The PDK used here is ASAP7 with modified .lib files: the timing, capacitance and power values were changed, while the .lef, .gds and wire RC files are unchanged. All results below are for the modified .lib, and differ from what the original PDK gives.

`config.mk`:
```
export PLATFORM = asap7
export DESIGN_NAME = irq_sequencer
export DESIGN_NICKNAME = d
export VERILOG_FILES = /design/src/rtl/irq_pkg.sv /design/src/rtl/irq_prio_enc.sv /design/src/rtl/irq_sequencer.sv
export SDC_FILE = /design/constraint.sdc
export NUM_CORES = 1
export LEC_CHECK = 0
export ABC_CLOCK_PERIOD_IN_PS = 410
export BUFFER_PORTS_ARGS = -buffer_cell BUFx3_ASAP7_75t_R
export CORE_MARGIN = 1
export CORE_UTILIZATION = 55
export CORNER = TC
export DETAILED_ROUTE_END_ITERATION = 10
export PLACE_DENSITY = 0.86
export REMOVE_ABC_BUFFERS = 1
export SLEW_MARGIN = 0
export SYNTH_ARGS = -nofsm -noshare
export SYNTH_HDL_FRONTEND = slang
export SYNTH_SLANG_ARGS = --single-unit
export TC_NLDM_LIB_FILES = /design/modified/asap7sc7p5t_AO_RVT_TT_nldm_211120.lib /design/modified/asap7sc7p5t_INVBUF_RVT_TT_nldm_220122.lib /design/modified/asap7sc7p5t_OA_RVT_TT_nldm_211120.lib /design/modified/asap7sc7p5t_SIMPLE_RVT_TT_nldm_211120.lib /design/modified/asap7sc7p5t_SEQ_RVT_TT_nldm_220123.lib
export TNS_END_PERCENT = 20
```
`constraint.sdc`:
```
# times in ps, capacitances in fF
create_clock -name clk -period 410 [get_ports clk]
set_input_delay 20.5 -clock clk [delete_from_list [all_inputs] [get_ports clk]]
set_output_delay 20.5 -clock clk [all_outputs]
set_load 10 [all_outputs]
```
`src/rtl/irq_pkg.sv`:
```
// rtl/irq_pkg.sv - shared constants and state encoding for the interrupt sequencer
package irq_pkg;

  localparam int NUM_IRQ = 3;

  typedef enum logic [1:0] {
    IRQ_IDLE    = 2'd0,
    IRQ_ARM     = 2'd1,
    IRQ_ISSUE   = 2'd2,
    IRQ_SERVICE = 2'd3
  } irqState_t;

endpackage

```
`src/rtl/irq_prio_enc.sv`:
```
// rtl/irq_prio_enc.sv - lowest-bit-first one-hot priority selector
module irq_prio_enc #(
  parameter int WIDTH = irq_pkg::NUM_IRQ
) (
  input  logic [WIDTH-1:0] req,
  output logic [WIDTH-1:0] sel
);

  logic found;

  // Walk from bit 0 upward and keep only the first request seen.
  always_comb begin
    sel   = '0;
    found = 1'b0;
    for (int i = 0; i < WIDTH; i++) begin
      if (req[i] && !found) begin
        sel[i] = 1'b1;
        found  = 1'b1;
      end
    end
  end

endmodule

```
`src/rtl/irq_sequencer.sv`:
```
// rtl/irq_sequencer.sv - edge-latching interrupt sequencer feeding CP0 interruptSignal
module irq_sequencer #(
  parameter int NUM_IRQ = irq_pkg::NUM_IRQ
) (
  input  logic               clk,
  input  logic               rst,
  input  logic [NUM_IRQ-1:0] irq_in,
  input  logic [NUM_IRQ-1:0] irq_mask,
  input  logic               global_ie,
  input  logic               id_stall,
  input  logic               id_branch,
  input  logic               sync_exc,
  input  logic               exceptClear,
  output logic [NUM_IRQ-1:0] interruptSignal,
  output logic [NUM_IRQ-1:0] irq_pending,
  output logic               irq_busy
);

  import irq_pkg::*;

  irqState_t          state;
  logic [NUM_IRQ-1:0] irqQ;
  logic [NUM_IRQ-1:0] pend;
  logic [NUM_IRQ-1:0] gnt;
  logic [NUM_IRQ-1:0] intSig;
  logic               busy;

  logic [NUM_IRQ-1:0] rise;
  logic [NUM_IRQ-1:0] enableMask;
  logic [NUM_IRQ-1:0] elig;
  logic [NUM_IRQ-1:0] eligNow;
  logic [NUM_IRQ-1:0] sel;
  logic [NUM_IRQ-1:0] clr;
  logic               safeSlot;

  assign rise       = irq_in & ~irqQ;
  assign enableMask = irq_mask & {NUM_IRQ{global_ie}};
  assign elig       = pend & enableMask;
  // IDLE also looks at this cycle's edges so an edge can arm on the very next cycle.
  assign eligNow    = (pend | rise) & enableMask;
  assign safeSlot   = ~id_stall & ~id_branch & ~sync_exc;
  assign clr        = (state == IRQ_ISSUE) ? gnt : '0;

  irq_prio_enc #(.WIDTH(NUM_IRQ)) uPrioEnc (
    .req (elig),
    .sel (sel)
  );

  // Edge capture and pending latch; a new edge wins over the issue-cycle clear.
  always_ff @(posedge clk) begin
    if (rst) begin
      irqQ <= '0;
      pend <= '0;
    end else begin
      irqQ <= irq_in;
      pend <= (pend & ~clr) | rise;
    end
  end

  // Sequencing FSM with registered request, grant and busy outputs.
  always_ff @(posedge clk) begin
    if (rst) begin
      state  <= IRQ_IDLE;
      gnt    <= '0;
      intSig <= '0;
      busy   <= 1'b0;
    end else begin
      intSig <= '0;
      case (state)
        IRQ_IDLE: begin
          if (eligNow != '0) begin
            state <= IRQ_ARM;
            busy  <= 1'b1;
          end
        end
        IRQ_ARM: begin
          if (elig == '0) begin
            state <= IRQ_IDLE;
            busy  <= 1'b0;
          end else if (safeSlot) begin
            state  <= IRQ_ISSUE;
            gnt    <= sel;
            intSig <= sel;
          end
        end
        IRQ_ISSUE: begin
          state <= IRQ_SERVICE;
        end
        IRQ_SERVICE: begin
          if (exceptClear) begin
            state <= IRQ_IDLE;
            busy  <= 1'b0;
          end
        end
        default: begin
          state <= IRQ_IDLE;
          busy  <= 1'b0;
        end
      endcase
    end
  end

  assign interruptSignal = intSig;
  assign irq_pending     = pend;
  assign irq_busy        = busy;

endmodule

```
`asap7_excerpts/config.mk`:
```
# Some lines of asap7/config.mk
# The design's config.mk overrides what is set with ?=.
export DONT_USE_CELLS          = *x1p*_ASAP7* *xp*_ASAP7*
export DONT_USE_CELLS          += SDF* ICG*
export IO_PLACER_H             ?= M4
export IO_PLACER_V             ?= M5
export MIN_ROUTING_LAYER       ?= M2
export MIN_CLK_ROUTING_LAYER   ?= M4
export MAX_ROUTING_LAYER       ?= M7
```
`asap7_excerpts/tech.lef`:
```
# Some lines of asap7/lef/asap7_tech_1x_201209.lef
LAYER M1
  TYPE ROUTING ;
  DIRECTION VERTICAL ;
  PITCH 0.036 ;
  WIDTH 0.018 ;
END M1
LAYER M2
  TYPE ROUTING ;
  DIRECTION HORIZONTAL ;
  WIDTH 0.018 ;
  PITCH 0.045 0.036 ;
END M2
LAYER M3
  TYPE ROUTING ;
  DIRECTION VERTICAL ;
  PITCH 0.036 ;
  WIDTH 0.018 ;
END M3
LAYER M4
  TYPE ROUTING ;
  DIRECTION HORIZONTAL ;
  PITCH 0.048 ;
  WIDTH 0.024 ;
END M4
LAYER M5
  TYPE ROUTING ;
  DIRECTION VERTICAL ;
  PITCH 0.048 ;
  WIDTH 0.024 ;
END M5
LAYER M6
  TYPE ROUTING ;
  DIRECTION HORIZONTAL ;
  PITCH 0.064 ;
  WIDTH 0.032 ;
END M6
LAYER M7
  TYPE ROUTING ;
  DIRECTION VERTICAL ;
  PITCH 0.064 ;
  WIDTH 0.032 ;
  TYPE ROUTING ;
  DIRECTION VERTICAL ;
END M7
# Some lines of asap7/lef/asap7sc7p5t_28_R_1x_220121a.lef
SITE asap7sc7p5t
  CLASS CORE ;
  SIZE 0.054 BY 0.270 ;
END asap7sc7p5t
```
`asap7_excerpts/setRC.tcl`:
```
# Some lines of asap7/setRC.tcl
# Resistance in kohm and capacitance in fF, per um of wire. Final timing uses extracted values instead.
set_layer_rc -layer M2 -resistance 4.62311E-02 -capacitance 1.84542E-01
set_layer_rc -layer M3 -resistance 3.63251E-02 -capacitance 1.53955E-01
set_layer_rc -layer M4 -resistance 2.03083E-02 -capacitance 1.89434E-01
set_layer_rc -layer M5 -resistance 1.93005E-02 -capacitance 1.71593E-01
set_layer_rc -layer M6 -resistance 1.18619E-02 -capacitance 1.76146E-01
set_layer_rc -layer M7 -resistance 1.25311E-02 -capacitance 1.47030E-01
set_wire_rc -signal -resistance 3.23151E-02 -capacitance 1.73323E-01
set_wire_rc -clock -resistance 5.13971E-02 -capacitance 1.44549E-01
```
`asap7_excerpts/modified/cells.lib`:
```
/* modified .lib: these are not the original PDK's values */
/* Excerpt of the modified library that the flow read. Cells: for some kinds of gate, the type with
   the most total area after synthesis (run 1). Some cells of the worst setup path after layout (run
   1) are included. Some of that path's arcs have their delay table, with only the index points near
   the path's slews and loads. Of an arc's conditions, only those that set its delay on the path are
   kept. Further tables are examples, with their first few index points only. Units and nominal
   conditions, the same in each file, are given once. Other cells, attributes and tables are
   omitted. */
/* /design/modified/asap7sc7p5t_AO_RVT_TT_nldm_211120.lib (modified) */
library (asap7sc7p5t_AO_RVT_TT_nldm_211120) {
  delay_model : table_lookup;
  capacitive_load_unit (1,ff);
  leakage_power_unit : "1pW";
  time_unit : "1ps";
  voltage_unit : "1V";
  input_threshold_pct_fall : 50;
  input_threshold_pct_rise : 50;
  nom_voltage : 0.7;
  output_threshold_pct_fall : 50;
  output_threshold_pct_rise : 50;
  slew_lower_threshold_pct_fall : 10;
  slew_lower_threshold_pct_rise : 10;
  slew_upper_threshold_pct_fall : 90;
  slew_upper_threshold_pct_rise : 90;
  lu_table_template (delay_template_7x7_x1) {
    variable_1 : input_net_transition;
    variable_2 : total_output_net_capacitance;
  }
  power_lut_template (power_template_7x7_x1) {
    variable_1 : input_transition_time;
    variable_2 : total_output_net_capacitance;
  }
  cell (AO21x1_ASAP7_75t_R) {
    area : 0.08748;
    leakage_power () {
      value : 146.813;
    }
    pin (Y) {
      direction : output;
      function : "(A1 * A2) + (B)";
      max_capacitance : 46.08;
      internal_power () {
        related_pin : "B";
        when : "(!A1 * !A2)";
        rise_power (power_template_7x7_x1) {
          index_1 ("5, 10");
          index_2 ("0.72, 1.44, 2.88");
          values ( \
            "0.0808576, 0.0841008, 0.086756", \
            "0.0775296, 0.0805896, 0.0833424" \
          );
        }
      }
    }
    pin (A1) {
      direction : input;
      capacitance : 0.822917;
      rise_capacitance : 0.822917;
      fall_capacitance : 0.810269;
    }
    pin (A2) {
      direction : input;
      capacitance : 0.84363;
      rise_capacitance : 0.84363;
      fall_capacitance : 0.843023;
    }
    pin (B) {
      direction : input;
      capacitance : 0.844691;
      rise_capacitance : 0.835475;
      fall_capacitance : 0.844691;
    }
  }
  cell (AO21x2_ASAP7_75t_R) {
    area : 0.10206;
    pin (Y) {
      direction : output;
      function : "(A1 * A2) + (B)";
      max_capacitance : 92.16;
      timing () {
        related_pin : "A1";
        timing_sense : positive_unate;
        timing_type : combinational;
        cell_fall (delay_template_7x7_x1) {
          index_1 ("5, 10, 20, 40");
          index_2 ("5.76, 11.52");
          values ( \
            "46.9263, 61.0268", \
            "48.886, 63.0066", \
            "53.493, 67.6231", \
            "62.1825, 76.3767" \
          );
        }
      }
    }
    pin (A1) {
      direction : input;
      capacitance : 0.823382;
      rise_capacitance : 0.823382;
      fall_capacitance : 0.812174;
    }
    pin (A2) {
      direction : input;
      capacitance : 0.846264;
      rise_capacitance : 0.846264;
      fall_capacitance : 0.845669;
    }
    pin (B) {
      direction : input;
      capacitance : 0.84722;
      rise_capacitance : 0.836505;
      fall_capacitance : 0.84722;
    }
  }
  cell (AO22x2_ASAP7_75t_R) {
    area : 0.1458;
    pin (Y) {
      direction : output;
      function : "(A1 * A2) + (B1 * B2)";
      max_capacitance : 92.16;
      timing () {
        related_pin : "A1";
        timing_sense : positive_unate;
        timing_type : combinational;
        when : "(A2 * !B1 * B2)";
        cell_fall (delay_template_7x7_x1) {
          index_1 ("10, 20, 40");
          index_2 ("1.44, 2.88");
          values ( \
            "39.1794, 44.1115", \
            "42.9477, 47.8876", \
            "50.0223, 54.9403" \
          );
        }
      }
    }
    pin (A1) {
      direction : input;
      capacitance : 0.755087;
      rise_capacitance : 0.755087;
      fall_capacitance : 0.753539;
    }
    pin (A2) {
      direction : input;
      capacitance : 0.826843;
      rise_capacitance : 0.817132;
      fall_capacitance : 0.826843;
    }
    pin (B1) {
      direction : input;
      capacitance : 0.808241;
      rise_capacitance : 0.808241;
      fall_capacitance : 0.795861;
    }
    pin (B2) {
      direction : input;
      capacitance : 0.865639;
      rise_capacitance : 0.865594;
      fall_capacitance : 0.865639;
    }
  }
  cell (AO32x1_ASAP7_75t_R) {
    area : 0.11664;
    pin (Y) {
      direction : output;
      function : "(A1 * A2 * A3) + (B1 * B2)";
      max_capacitance : 46.08;
      timing () {
        related_pin : "A3";
        timing_sense : positive_unate;
        timing_type : combinational;
        when : "(A1 * A2 * B1 * !B2)";
        cell_fall (delay_template_7x7_x1) {
          index_1 ("20, 40, 80");
          index_2 ("0.72, 1.44, 2.88");
          values ( \
            "47.4883, 52.3139, 60.3666", \
            "54.7147, 59.5435, 67.5914", \
            "66.4154, 71.493, 79.786" \
          );
        }
      }
    }
    pin (A1) {
      direction : input;
      capacitance : 0.743551;
      rise_capacitance : 0.737796;
      fall_capacitance : 0.743551;
    }
    pin (A2) {
      direction : input;
      capacitance : 0.616971;
      rise_capacitance : 0.616971;
      fall_capacitance : 0.611509;
    }
    pin (A3) {
      direction : input;
      capacitance : 0.688684;
      rise_capacitance : 0.688684;
      fall_capacitance : 0.682355;
    }
    pin (B1) {
      direction : input;
      capacitance : 0.655715;
      rise_capacitance : 0.655715;
      fall_capacitance : 0.655695;
    }
    pin (B2) {
      direction : input;
      capacitance : 0.593677;
      rise_capacitance : 0.593677;
      fall_capacitance : 0.585302;
    }
  }
}
/* /design/modified/asap7sc7p5t_INVBUF_RVT_TT_nldm_220122.lib (modified) */
library (asap7sc7p5t_INVBUF_RVT_TT_nldm_211120) {
  lu_table_template (delay_template_7x7_x1) {
    variable_1 : input_net_transition;
    variable_2 : total_output_net_capacitance;
  }
  cell (INVx1_ASAP7_75t_R) {
    area : 0.04374;
    leakage_power () {
      value : 39.3923;
    }
    pin (Y) {
      direction : output;
      function : "!A";
      max_capacitance : 46.08;
    }
    pin (A) {
      direction : input;
      capacitance : 0.632327;
      rise_capacitance : 0.632327;
      fall_capacitance : 0.63204;
    }
  }
  cell (INVx4_ASAP7_75t_R) {
    area : 0.08748;
    pin (Y) {
      direction : output;
      function : "!A";
      max_capacitance : 184.32;
      timing () {
        related_pin : "A";
        timing_sense : negative_unate;
        timing_type : combinational;
        cell_fall (delay_template_7x7_x1) {
          index_1 ("40, 80");
          index_2 ("2.88, 5.76");
          values ( \
            "14.5907, 20.0158", \
            "18.9942, 26.5031" \
          );
        }
      }
    }
    pin (A) {
      direction : input;
      capacitance : 2.38318;
      rise_capacitance : 2.38282;
      fall_capacitance : 2.38318;
    }
  }
}
/* /design/modified/asap7sc7p5t_OA_RVT_TT_nldm_211120.lib (modified) */
library (asap7sc7p5t_OA_RVT_TT_nldm_211120) {
  lu_table_template (delay_template_7x7_x1) {
    variable_1 : input_net_transition;
    variable_2 : total_output_net_capacitance;
  }
  cell (OAI22x1_ASAP7_75t_R) {
    area : 0.1458;
    leakage_power () {
      value : 142.515;
    }
    pin (Y) {
      direction : output;
      function : "(!A1 * !A2) + (!B1 * !B2)";
      max_capacitance : 46.08;
      timing () {
        related_pin : "A1";
        timing_sense : negative_unate;
        timing_type : combinational;
        cell_rise (delay_template_7x7_x1) {
          index_1 ("5, 10");
          index_2 ("0.72, 1.44, 2.88");
          values ( \
            "15.8991, 20.4506, 29.3375", \
            "17.8172, 22.3822, 31.3416" \
          );
        }
      }
    }
    pin (A1) {
      direction : input;
      capacitance : 1.14519;
      rise_capacitance : 1.12802;
      fall_capacitance : 1.14519;
    }
    pin (A2) {
      direction : input;
      capacitance : 1.29277;
      rise_capacitance : 1.29277;
      fall_capacitance : 1.29073;
    }
    pin (B1) {
      direction : input;
      capacitance : 1.04726;
      rise_capacitance : 1.04546;
      fall_capacitance : 1.04726;
    }
    pin (B2) {
      direction : input;
      capacitance : 1.20032;
      rise_capacitance : 1.20032;
      fall_capacitance : 1.18374;
    }
  }
}
/* /design/modified/asap7sc7p5t_SIMPLE_RVT_TT_nldm_211120.lib (modified) */
library (asap7sc7p5t_SIMPLE_RVT_TT_nldm_211120) {
  lu_table_template (delay_template_7x7_x1) {
    variable_1 : input_net_transition;
    variable_2 : total_output_net_capacitance;
  }
  power_lut_template (power_template_7x7_x1) {
    variable_1 : input_transition_time;
    variable_2 : total_output_net_capacitance;
  }
  cell (AND2x2_ASAP7_75t_R) {
    area : 0.08748;
    leakage_power () {
      value : 170.756;
    }
    pin (Y) {
      direction : output;
      function : "(A * B)";
      max_capacitance : 92.16;
      timing () {
        related_pin : "A";
        timing_sense : positive_unate;
        timing_type : combinational;
        cell_rise (delay_template_7x7_x1) {
          index_1 ("5, 10, 20");
          index_2 ("1.44, 2.88, 5.76");
          values ( \
            "17.0708, 20.2186, 25.6877", \
            "18.1349, 21.2732, 26.7634", \
            "20.1629, 23.2959, 28.772" \
          );
        }
      }
    }
    pin (A) {
      direction : input;
      capacitance : 0.724989;
      rise_capacitance : 0.724989;
      fall_capacitance : 0.705155;
    }
    pin (B) {
      direction : input;
      capacitance : 0.789483;
      rise_capacitance : 0.789037;
      fall_capacitance : 0.789483;
    }
  }
  cell (NAND2x1_ASAP7_75t_R) {
    area : 0.08748;
    leakage_power () {
      value : 62.0401;
    }
    pin (Y) {
      direction : output;
      function : "(!A) + (!B)";
      max_capacitance : 46.08;
      timing () {
        related_pin : "A";
        timing_sense : negative_unate;
        timing_type : combinational;
        cell_rise (delay_template_7x7_x1) {
          index_1 ("5, 10");
          index_2 ("0.72, 1.44, 2.88");
          values ( \
            "15.5657, 20.0119, 28.6842", \
            "18.1387, 22.731, 31.3743" \
          );
        }
      }
      internal_power () {
        related_pin : "B";
        rise_power (power_template_7x7_x1) {
          index_1 ("5, 10");
          index_2 ("0.72, 1.44");
          values ( \
            "0.137665, 0.143142", \
            "0.13225, 0.13654" \
          );
        }
      }
    }
    pin (A) {
      direction : input;
      capacitance : 1.00999;
      rise_capacitance : 1.00999;
      fall_capacitance : 0.97305;
    }
    pin (B) {
      direction : input;
      capacitance : 1.01014;
      rise_capacitance : 1.00862;
      fall_capacitance : 1.01014;
    }
  }
  cell (NOR2x2_ASAP7_75t_R) {
    area : 0.1458;
    leakage_power () {
      value : 132.942;
    }
    pin (Y) {
      direction : output;
      function : "(!A * !B)";
      max_capacitance : 92.16;
      timing () {
        related_pin : "A";
        timing_sense : negative_unate;
        timing_type : combinational;
        cell_rise (delay_template_7x7_x1) {
          index_1 ("5, 10");
          index_2 ("1.44, 2.88");
          values ( \
            "14.7968, 19.335", \
            "17.1631, 21.7307" \
          );
        }
      }
    }
    pin (A) {
      direction : input;
      capacitance : 1.9501;
      rise_capacitance : 1.88127;
      fall_capacitance : 1.9501;
    }
    pin (B) {
      direction : input;
      capacitance : 2.07134;
      rise_capacitance : 2.07134;
      fall_capacitance : 2.06396;
    }
  }
  cell (OR2x2_ASAP7_75t_R) {
    area : 0.08748;
    leakage_power () {
      value : 121.651;
    }
    pin (Y) {
      direction : output;
      function : "(A) + (B)";
      max_capacitance : 92.16;
    }
    pin (A) {
      direction : input;
      capacitance : 0.628329;
      rise_capacitance : 0.614368;
      fall_capacitance : 0.628329;
    }
    pin (B) {
      direction : input;
      capacitance : 0.645747;
      rise_capacitance : 0.645747;
      fall_capacitance : 0.644253;
    }
  }
  cell (OR4x1_ASAP7_75t_R) {
    area : 0.10206;
    pin (Y) {
      direction : output;
      function : "(A) + (B) + (C) + (D)";
      max_capacitance : 46.08;
      timing () {
        related_pin : "B";
        timing_sense : positive_unate;
        timing_type : combinational;
        cell_fall (delay_template_7x7_x1) {
          index_1 ("40, 80");
          index_2 ("1.44, 2.88, 5.76");
          values ( \
            "57.7889, 66.0825, 79.8738", \
            "67.0771, 75.612, 89.7896" \
          );
        }
      }
    }
    pin (A) {
      direction : input;
      capacitance : 0.739257;
      rise_capacitance : 0.739257;
      fall_capacitance : 0.734698;
    }
    pin (B) {
      direction : input;
      capacitance : 0.6843;
      rise_capacitance : 0.670932;
      fall_capacitance : 0.6843;
    }
    pin (C) {
      direction : input;
      capacitance : 0.679243;
      rise_capacitance : 0.665916;
      fall_capacitance : 0.679243;
    }
    pin (D) {
      direction : input;
      capacitance : 0.703368;
      rise_capacitance : 0.687942;
      fall_capacitance : 0.703368;
    }
  }
}
/* /design/modified/asap7sc7p5t_SEQ_RVT_TT_nldm_220123.lib (modified) */
library (asap7sc7p5t_SEQ_RVT_TT_nldm_220123) {
  lu_table_template (delay_template_7x7) {
    variable_1 : input_net_transition;
    variable_2 : total_output_net_capacitance;
  }
  power_lut_template (passive_power_template_7x1) {
    variable_1 : input_transition_time;
  }
  cell (DFFHQNx1_ASAP7_75t_R) {
    area : 0.2916;
    leakage_power () {
      value : 255.008;
    }
    pin (QN) {
      direction : output;
      function : "IQN";
      max_capacitance : 46.08;
      timing () {
        related_pin : "CLK";
        timing_sense : non_unate;
        timing_type : rising_edge;
        cell_rise (delay_template_7x7) {
          index_1 ("10, 20, 40");
          index_2 ("1.44, 2.88, 5.76, 11.52");
          values ( \
            "47.0709, 54.0565, 65.7656, 86.5642", \
            "49.9395, 56.9242, 68.6343, 89.4326", \
            "54.6941, 61.6839, 73.3902, 94.2005" \
          );
        }
      }
    }
    pin (CLK) {
      direction : input;
      capacitance : 0.512715;
      rise_capacitance : 0.512424;
      fall_capacitance : 0.512715;
      internal_power () {
        when : "(!D * !QN)";
        fall_power (passive_power_template_7x1) {
          index_1 ("5, 10, 20");
          values ( \
            "0.292657, 0.290907, 0.287898" \
          );
        }
      }
    }
    pin (D) {
      direction : input;
      capacitance : 0.603528;
      rise_capacitance : 0.603528;
      fall_capacitance : 0.600162;
    }
    ff (IQN,IQNN) {
      clocked_on : "CLK";
      next_state : "!D";
    }
  }
}
```
Results with the modified .lib:
The excerpt's cells in the synthesized netlist (run 1)
Cells by type: DFFHQNx1 (count 15, total area 4.374 um^2); AO21x1 (count 9, total area 0.787 um^2); NAND2x1 (count 8, total area 0.700 um^2); INVx1 (count 12, total area 0.525 um^2); NOR2x2 (count 3, total area 0.437 um^2); OAI22x1 (count 3, total area 0.437 um^2); AND2x2 (count 3, total area 0.262 um^2); OR2x2 (count 2, total area 0.175 um^2); AO22x2 (count 1, total area 0.146 um^2); AO32x1 (count 1, total area 0.117 um^2); AO21x2 (count 1, total area 0.102 um^2); OR4x1 (count 1, total area 0.102 um^2); INVx4 (count 1, total area 0.087 um^2); types not in the excerpt (10) (count 17, total area 1.925 um^2); total (count 77, total area 10.177 um^2).

Slew, load and delay along the final worst setup path (run 1)
With extracted wires. A load is pins plus wire; the timer also models wire resistance, so a delay can differ from the table's value at that load.

Path kind: reg2reg. Launch clock arrival: 50.7 ps.

Arc by arc: DFFHQNx1 (pins CLK -> QN, edges rise -> rise, wire delay to the input 0.0 ps, input slew 30.8 ps, load capacitance 5.39 fF, arc delay 69.5 ps); INVx4 (pins A -> Y, edges rise -> fall, wire delay to the input 0.4 ps, input slew 52.4 ps, load capacitance 1.90 fF, arc delay 13.9 ps); AO22x2 (pins A1 -> Y, edges fall -> fall, wire delay to the input 0.1 ps, input slew 15.5 ps, load capacitance 1.86 fF, arc delay 42.6 ps); AO21x2 (pins A1 -> Y, edges fall -> fall, wire delay to the input 0.1 ps, input slew 18.4 ps, load capacitance 6.49 fF, arc delay 54.2 ps); OR4x1 (pins B -> Y, edges fall -> fall, wire delay to the input 0.6 ps, input slew 40.6 ps, load capacitance 1.97 fF, arc delay 60.9 ps); AO32x1 (pins A3 -> Y, edges fall -> fall, wire delay to the input 0.2 ps, input slew 30.3 ps, load capacitance 0.78 fF, arc delay 51.6 ps).

Arrival time: 344.8 ps. Required time: 458.2 ps. Path slack: 113.3 ps.

Results with the modified .lib:
==> results.py, run 1 <==
metrics = {
    "timing": {
        "slew_violations": 0,
        "worstMarginPinSlew_ps": 103,
        "setup_tns_ps": 0,
        "setup_slack_ps": 113,
        "finalHoldViolCount": 0,
        "finalSetupViolCount": 0,
        "finalCritPeriodShare": 0.724,
        "slew_headroom": 0.679,
        "rsz0062_at_grt": "no",
        "timing.hold.ws_ps": 5.80,
        "max_freq_mhz": 3370,
        "fin_skew_ps": 3.92,
        "min_period_ps": 297,
    },
    "cts": {
        "clk_latency_ps": 51,
        "path_clk_slew_ps": 32,
        "cts_max_level": 1,
        "cts_setup_buffers": 0,
        "cts_hold_buf": 4,
        "clock_tree.root_cell": "BUFx2",
        "cts_buffer_depth": 2,
        "cts_tree": "built",
        "clkSinkCount": 15,
        "cts.repair.resized": 0,
        "cts_buffers": 3,
    },
    "worst_setup_path": {
        "worstPathMaxFanout": 5,
        "critPathCaptureType": "flop",
        "max_stage_delay_ps": 69,
        "start_kind": "flop",
        "path_cells": "INVx4 > AO22x2 > AO21x2 > OR4x1 > AO32x1",
        "critPathSlowestCell": "DFFHQNx1",
        "worstPathRequired_ps": 458,
        "path_class": "reg -> reg",
        "critical_path_arrival_ps": 345,
    },
    "power": {
        "p_seq_frac": 0.388,
        "leakagePower_uw": 0.00995,
        "clkPwrFrac": 0.272,
        "combPwrFrac": 0.340,
        "p_int_uw": 36.2,
        "peakVddDrop_uv": 2320,
        "power_density_nw_per_um2": 5400,
        "netSwitchingPower_uw": 35.4,
        "sw_frac_of_total": 0.495,
    },
    "synth": {
        "synth_xor_xnor_area_share": 0,
        "ys_types": 23,
        "avgSynthCellArea_um2": 0.132,
        "synth_common_cells": "DFFHQNx1, INVx1, AO21x1",
        "synthAdderAreaFrac": 0,
        "synth_area_leader_cell": "DFFHQNx1",
        "synth_compound_area_frac": 0.202,
        "yosysMostFrequentCell": "DFFHQNx1",
        "synthTopCellsByArea": "DFFHQNx1, AO21x1, NAND2x1, INVx1, NOR2x2",
        "synth_comb_area_leader": "simple AND/OR/NAND/NOR gates",
        "ys_ff_latch": 15,
        "yosysTopAreaCellShare": 0.430,
        "ys_seq_area_frac": 0.430,
        "ys_async_sr_fraction": 0,
        "ys.flop_type": "DFFHQNx1",
        "synthCells": 77,
        "synth-simple-area-share": 0.301,
        "synth_area_um2": 10.2,
        "ys.warnings.count": 1,
    },
    "final_layout": {
        "antenna_cells": 0,
        "finish.utilization": 0.768,
        "drive_gt1_frac": 0.385,
        "multi_input_area_um2": 5.12,
        "nFillCells": 96,
        "areaGrowthSynthToFinish_pct": 30.4,
        "seqCellArea_um2": 4.37,
        "fin_nets": 118,
    },
    "floorplan": {
        "start_util": 0.589,
        "fp.dieH_um": 6.30,
        "die_w_um": 6.30,
        "io_pins": 20,
        "fp.dieArea_um2": 39.7,
        "rows": 15,
        "core_area_um2": 17.3,
    },
    "routing": {
        "dr.pass1.iters": 2,
        "ant_nets": 0,
        "viasPerCell": 5.59,
        "drcViolationCount": 0,
        "dr_wl_m4_um": 18,
        "vias": 749,
        "wl_m2_um": 75,
        "drt_iter0_markers": 4,
        "routed_wl_um": 178,
        "wl_per_cell_um": 1.33,
        "wl_m3_um": 78,
    },
    "placed_design": {
        "hpwl_um": 141,
        "dp_slack_ps": 121,
        "portBuffers": 19,
        "gp_congestion": 0.470,
    },
    "global_routing": {
        "gr-usage-all-layers": 0.0581,
        "grt_pass1_vias": 751,
        "grt_overflow": 0,
        "grt_pass1_wl_um": 301,
        "grt_max_degree": 9,
    },
    "status": {
        "status": "finished, final reports clean",
    },
    "worst_hold_path": {
        "worstHoldPathType": "in -> reg",
    },
    "run": {
        "drv_cap": 0,
    },
}
-- per-layer routing --
| metal | global-route usage | up-vias | share of wire |
|---|---|---|---|
| M2 | 0.127 | 381 | 0.42 |
| M4 | 0.0227 | 10 | 0.10 |
| M5 | 0.0295 | 0 | 0.034 |
| M6 | 0 | 0 | 0 |
| M7 | 0 | - | 0 |
| M3 | 0.106 | 48 | 0.44 |
| M1 | - | 310 | - |
-- registers in the layout (all words and copies together), names as in the netlist --
register / flops
interruptSignal: 3
gnt: 3
irq_pending: 3
irqQ: 3
irq_busy: 1
state: 2
-- cells by family (layout without fill, tap and decap cells) --
kind of cell | count (synthesis) | after routing
AO/OA/AOI/OAI | 19 | 19
buffers and inverters | 14 | 41
flip-flops | 15 | 15
AND/OR/NAND/NOR | 29 | 29
-- critical path, delay by kind of cell (launching register included) --
kind	cells	cell delay (ps)
AOI/OAI and AO/OA	3	148
buffers and inverters	1	14
DFF	1	69
and+or+nand+nor	1	61
-- cell type report --
type	instances	area share
sequential	15	0.330
tap	30	0.0659
multi-input combinational	48	0.386
inverter	14	0.0516
clock inverter	1	0.00330
clock buffer	3	0.0165
timing repair buffer	23	0.147
-- layout by cell type (no fill, tap or decap) --
cell / n
AOI21x1: 3
INVx1: 13
BUFx3: 19
DFFHQNx1: 15
OA211x2: 1
OR4x1: 1
OR3x1: 1
INVx4: 1
AND5x1: 1
AND2x2: 3
OR2x2: 2
AO22x2: 1
NAND3x1: 1
AND3x1: 3
AO21x1: 9
AO21x2: 1
BUFx2: 7
NAND3x2: 1
NAND2x1: 8
INVx3: 1
OAI22x1: 3
NOR2x2: 3
AND4x1: 2
AO32x1: 1
NOR2x1: 3
-- metrics by stage --
stage               cells  power, uW  instance area [um^2]
floorplan              77       46.7                  10.2
global placement      126       52.0                  12.7
detailed placement    126       52.4                  12.7
CTS                   134       71.8                  13.3
global route          134       73.9                  13.3
finish                134       71.6                  13.3
-- power groups by stage --
stage | logic [uW] | registers (uW) | clock network, uW
5_1_grt | 25.1 | 28.0 | 20.8
2_1_floorplan | 18.4 | 28.3 | 0
4_1_cts | 24.3 | 27.8 | 19.8
3_3_place_gp | 23.4 | 28.6 | 0
6_report | 24.4 | 27.8 | 19.5
3_5_place_dp | 23.7 | 28.7 | 0
-- final timing paths --
path	startpoint	end	slack [ps]	cells past startpoint
setup / recovery	irq_pending[1]	irq_busy	113	5
hold / removal	irq_in[2]	irqQ[2]	6	3
setup reg to reg	irq_pending[1]	irq_busy	113	5
hold reg to reg	gnt[1]	gnt[1]	54	1
No activity file was read; power rests on OpenSTA's default activity.
==> inputs of run 2 (changes only) <==
--- a/config.mk
+++ b/config.mk
@@ -5,13 +5,14 @@
 export SDC_FILE = /design/constraint.sdc
 export NUM_CORES = 1
 export LEC_CHECK = 0
-export ABC_CLOCK_PERIOD_IN_PS = 410
+export ABC_AREA = 1
+export ABC_CLOCK_PERIOD_IN_PS = 250
 export BUFFER_PORTS_ARGS = -buffer_cell BUFx3_ASAP7_75t_R
 export CORE_MARGIN = 1
-export CORE_UTILIZATION = 55
+export CORE_UTILIZATION = 48
 export CORNER = TC
 export DETAILED_ROUTE_END_ITERATION = 10
-export PLACE_DENSITY = 0.86
+export PLACE_DENSITY = 0.79
 export REMOVE_ABC_BUFFERS = 1
 export SLEW_MARGIN = 0
 export SYNTH_ARGS = -nofsm -noshare
==> constraint.sdc (replaced) <==
# times in ps, capacitances in fF
create_clock -name clk -period 250 [get_ports clk]
set_input_delay 12.5 -clock clk [delete_from_list [all_inputs] [get_ports clk]]
set_output_delay 12.5 -clock clk [all_outputs]
set_load 10 [all_outputs]
Results with the modified .lib:
==> results.py, run 2 <==
metrics = {
    "status": {
        "status": "finished, final reports clean",
    },
    "run": {
        "drv_cap": 0,
    },
    "routing": {
        "drt_iter0_markers": 15,
        "dr.pass1.iters": 2,
        "vias": 750,
        "routed_wl_um": 175,
        "ant_nets": 0,
        "drcViolationCount": 0,
        "wl_per_cell_um": 1.10,
        "viasPerCell": 4.72,
    },
    "cts": {
        "cts_tree": "built",
        "path_clk_slew_ps": 31,
        "cts_buffer_depth": 2,
        "cts_buffers": 3,
        "cts_max_level": 1,
        "clock_tree.root_cell": "BUFx2",
        "clk_latency_ps": 51,
        "cts_setup_buffers": 0,
        "clkSinkCount": 15,
    },
    "floorplan": {
        "rows": 17,
        "die_w_um": 6.84,
        "io_pins": 20,
        "core_area_um2": 22.1,
        "fp.dieArea_um2": 46.8,
        "start_util": 0.510,
        "fp.dieH_um": 6.84,
    },
    "global_routing": {
        "grt_max_degree": 9,
        "grt_overflow": 0,
        "grt_pass1_wl_um": 312,
        "gr-usage-all-layers": 0.0512,
        "grt_pass1_vias": 797,
    },
    "timing": {
        "min_period_ps": 239,
        "max_freq_mhz": 4190,
        "setup_slack_ps": 11.1,
        "fin_skew_ps": 3.64,
        "finalSetupViolCount": 0,
        "finalHoldViolCount": 0,
        "finalCritPeriodShare": 0.956,
        "worstMarginPinSlew_ps": 76.3,
        "slew_headroom": 0.762,
        "rsz0062_at_grt": "no",
        "slew_violations": 0,
    },
    "synth": {
        "synthTopCellsByArea": "DFFHQNx1, AND2x2, INVx1, OAI21x1, OA21x2",
        "ys_types": 20,
        "ys.flop_type": "DFFHQNx1",
        "yosysMostFrequentCell": "INVx1",
        "yosysTopAreaCellShare": 0.389,
        "ys_ff_latch": 15,
        "synthCells": 95,
        "ys_async_sr_fraction": 0,
        "avgSynthCellArea_um2": 0.118,
        "synth_area_um2": 11.3,
        "ys.warnings.count": 1,
        "ys_seq_area_frac": 0.389,
        "synth_area_leader_cell": "DFFHQNx1",
        "synth_common_cells": "INVx1, AND2x2, DFFHQNx1",
    },
    "final_layout": {
        "seqCellArea_um2": 4.37,
        "multi_input_area_um2": 5.50,
        "areaGrowthSynthToFinish_pct": 30.6,
        "drive_gt1_frac": 0.552,
        "antenna_cells": 0,
        "finish.utilization": 0.666,
        "fin_nets": 139,
        "final_common_cell": "INVx1",
        "nFillCells": 135,
        "final_cells": 159,
        "final_cell_mix": "INVx1, BUFx3, AND2x2, DFFHQNx1, BUFx2",
    },
    "worst_setup_path": {
        "critPathMostFrequentCell": "AND3x2",
        "path_buf_inv": 2,
        "start_kind": "flop",
        "path_class": "reg -> reg",
        "crit_family": "simple AND/OR/NAND/NOR gates",
        "worstPathRequired_ps": 291,
        "max_stage_delay_ps": 63,
        "worstPathMaxFanout": 4,
        "critPathCaptureType": "flop",
        "critical_path_arrival_ps": 279,
        "path_cells": "INVx6 > NAND2x2 > AND3x2 > INVx2 > AND3x2 > NOR2x2 > AO21x2",
        "critPathSlowestCell": "DFFHQNx1",
    },
    "power": {
        "leakagePower_uw": 0.0125,
        "peakVddDrop_uv": 3660,
        "power_density_nw_per_um2": 10100,
    },
    "placed_design": {
        "portBuffers": 19,
        "place_inst": 149,
        "dp_slack_ps": 12.6,
        "hpwl_um": 146,
        "gp_congestion": 0.477,
    },
    "worst_hold_path": {
        "worstHoldPathType": "in -> reg",
    },
}
==> run 2: cell count changes in the layout (fill, tap and decap cells not counted), moves of 5 or more <==
| cell | change |
|---|---|
| NAND2x1 | -5 |
| AND3x2 | +5 |
| INVx1 | +10 |
| AND2x2 | +12 |
| OAI21x1 | +7 |
| AO21x1 | -8 |
| OA21x2 | +6 |
==> run 2: per-layer routing <==
metal	routed length, um	GRT usage	vias to the layer above	part of all wire
M1	-	-	346	-
M5	10	0.0359	0	0.057
M2	76	0.113	364	0.43
M6	0	0	0	0
M4	7	0.0120	12	0.040
M3	80	0.0917	28	0.46
M7	0	0	-	0
==> run 2: worst paths after layout <==
path	startpoint	endpoint	slack, ps	cells past startpoint
worst max-delay path	irq_pending[0]	gnt[0]	11	7
worst max register to register	irq_pending[0]	gnt[0]	11	7
worst min-delay path	rst	state[0]	9	3
worst min register to register	irq_busy	irq_busy	53	1
==> run 2: what timing repair did <==
action,in CTS,in global routing
resized for setup,0,0
endpoints found under the hold margin,3,0
endpoints found under the setup margin,0,0
hold buffers,6,0
==> run 2: power by group <==
group | total [uW] | internal (uW) | switching [uW]
Sequential | 45.7 | 40.7 | 5.07
Clock | 31.6 | 7.07 | 24.5
Combinational | 71.4 | 26.3 | 45.1
==> run 2: cell families after synthesis <==
family | Yosys count | synth area share
buffers and inverters | 27 | 0.123
AOI/OAI and AO/OA | 17 | 0.162
DFF | 15 | 0.389
and+or+nand+nor | 36 | 0.326
==> run 2: area by class of cell <==
type | instances | share of cell area
well taps | 34 | 0.0675
clock buffers | 3 | 0.0149
multi-input cells | 53 | 0.374
repair buffers | 27 | 0.155
inverters | 26 | 0.0883
flip-flops and latches | 15 | 0.298
clock inverters | 1 | 0.00298
==> run 2: per-stage QoR <==
stage	power [uW]	area [um^2]	TNS [ps]	hold slack, ps
2_1_floorplan	107	11.2	-1.63	18.5
6_report	149	14.7	0	9.13
3_3_place_gp	117	14.0	0	37.0
4_1_cts	150	14.7	0	9.49
3_5_place_dp	118	14.0	0	37.0
5_1_grt	156	14.7	0	8.19
==> run 2: tightest hold or removal path: cells and delay by family <==
kind	cells	cell delay (ps)
buffers and inverters	2	42
AND/OR/NAND/NOR	1	22
==> inputs of run 3 (changes only) <==
--- a/config.mk
+++ b/config.mk
@@ -13,6 +13,7 @@
 export CORNER = TC
 export DETAILED_ROUTE_END_ITERATION = 10
 export PLACE_DENSITY = 0.79
+export RECOVER_POWER = 25
 export REMOVE_ABC_BUFFERS = 1
 export SLEW_MARGIN = 0
 export SYNTH_ARGS = -nofsm -noshare
Results with the modified .lib:
==> results.py, run 3 (synthesis results as in run 2) <==
metrics = {
    "global_routing": {
        "gr-usage-all-layers": 0.0512,
        "grt_pass1_wl_um": 312,
        "grt_max_degree": 9,
        "grt_overflow": 0,
        "grt_pass1_vias": 797,
    },
    "timing": {
        "timing.hold.ws_ps": 12.4,
        "finalCritPeriodShare": 0.956,
        "finalHoldViolCount": 0,
        "setup_tns_ps": 0,
        "max_freq_mhz": 4180,
        "finalSetupViolCount": 0,
        "slew_headroom": 0.765,
        "rsz0062_at_grt": "no",
        "fin_skew_ps": 3.64,
        "min_period_ps": 239,
        "slew_violations": 0,
        "worstMarginPinSlew_ps": 75.1,
    },
    "cts": {
        "clkSinkCount": 15,
        "clk_latency_ps": 51,
        "clock_tree.root_cell": "BUFx2",
        "cts_hold_buf": 6,
        "cts.repair.resized": 0,
        "cts_tree": "built",
        "cts_buffers": 3,
        "cts_max_level": 1,
        "cts_buffer_depth": 2,
        "cts_setup_buffers": 0,
        "path_clk_slew_ps": 31,
    },
    "worst_hold_path": {
        "worstHoldPathType": "in -> reg",
    },
    "floorplan": {
        "die_w_um": 6.84,
        "io_pins": 20,
        "fp.dieH_um": 6.84,
        "fp.dieArea_um2": 46.8,
        "core_area_um2": 22.1,
        "start_util": 0.510,
        "rows": 17,
    },
    "final_layout": {
        "design_area_um2": 14.7,
        "multi_input_area_um2": 5.50,
        "seqCellArea_um2": 4.37,
        "antenna_cells": 0,
        "finish.utilization": 0.664,
        "drive_gt1_frac": 0.552,
        "nFillCells": 136,
        "final_common_cell": "INVx1",
        "areaGrowthSynthToFinish_pct": 30.2,
        "final_cell_mix": "INVx1, BUFx3, AND2x2, DFFHQNx1, BUFx2",
        "fin_nets": 139,
    },
    "worst_setup_path": {
        "critical_path_arrival_ps": 280,
        "start_kind": "flop",
        "worstPathMaxFanout": 4,
        "critPathCaptureType": "flop",
        "path_class": "reg -> reg",
        "worstPathRequired_ps": 291,
    },
    "routing": {
        "vias": 750,
        "ant_nets": 0,
        "drt_iter0_markers": 15,
        "dr.pass1.iters": 2,
        "routed_wl_um": 175,
        "viasPerCell": 4.72,
        "wl_per_cell_um": 1.10,
        "drcViolationCount": 0,
    },
    "power": {
        "peakVddDrop_uv": 3660,
        "total_power_uw": 149,
        "power_density_nw_per_um2": 10100,
        "leakagePower_uw": 0.0125,
    },
    "status": {
        "status": "finished, final reports clean",
    },
    "placed_design": {
        "dpl_cell_area_um2": 14.0,
        "portBuffers": 19,
        "gp_congestion": 0.477,
        "hpwl_um": 146,
    },
    "run": {
        "drv_cap": 0,
    },
}
run 3: changes by cell type in the layout (fill, tap and decap cells not counted):
cell   delta
BUFx2     +3
BUFx3     -3
run 3: cell type report:
cell class	instances	share of cell area
multi-input cells	53	0.375
flip-flops and latches	15	0.299
repair buffers	27	0.152
inverters	26	0.0886
well taps	34	0.0677
clock buffers	3	0.0149
clock inverters	1	0.00299
run 3: metal layers:
metal | wire (um) | up-vias | part of all wire | global-route usage
M1 | - | 346 | - | -
M2 | 76 | 364 | 0.43 | 0.113
M3 | 80 | 28 | 0.46 | 0.0917
M4 | 7 | 12 | 0.040 | 0.0120
M5 | 10 | 0 | 0.057 | 0.0359
M6 | 0 | 0 | 0 | 0
M7 | 0 | - | 0 | 0
run 3: critical path, cell delays in order, from the launching register on:
cell      delay, ps
DFFHQNx1         63
INVx6            16
NAND2x2          23
AND3x2           31
INVx2            11
AND3x2           22
NOR2x2           24
AO21x2           36
run 3: worst paths after layout:
| path | slack [ps] | end | cells after the start | start |
|---|---|---|---|---|
| worst max-delay path | 11 | gnt[0] | 7 | irq_pending[0] |
| worst min-delay path | 12 | state[0] | 3 | rst |
| worst max register to register | 11 | gnt[0] | 7 | irq_pending[0] |
| worst min register to register | 53 | irq_busy | 1 | irq_busy |
run 3: through the flow:
stage                     cells  worst slack, ps
after global placement      149             16.1
after floorplan              94           -0.545
after global routing        159             3.83
final                       159             11.0
after CTS                   159             11.1
after detailed placement    149             12.6
run 3: report_power, final:
part / switching [uW] / internal, uW / total [uW]
logic: 45.1 / 26.2 / 71.2
clock network: 24.5 / 7.07 / 31.6
registers: 5.07 / 40.7 / 45.7
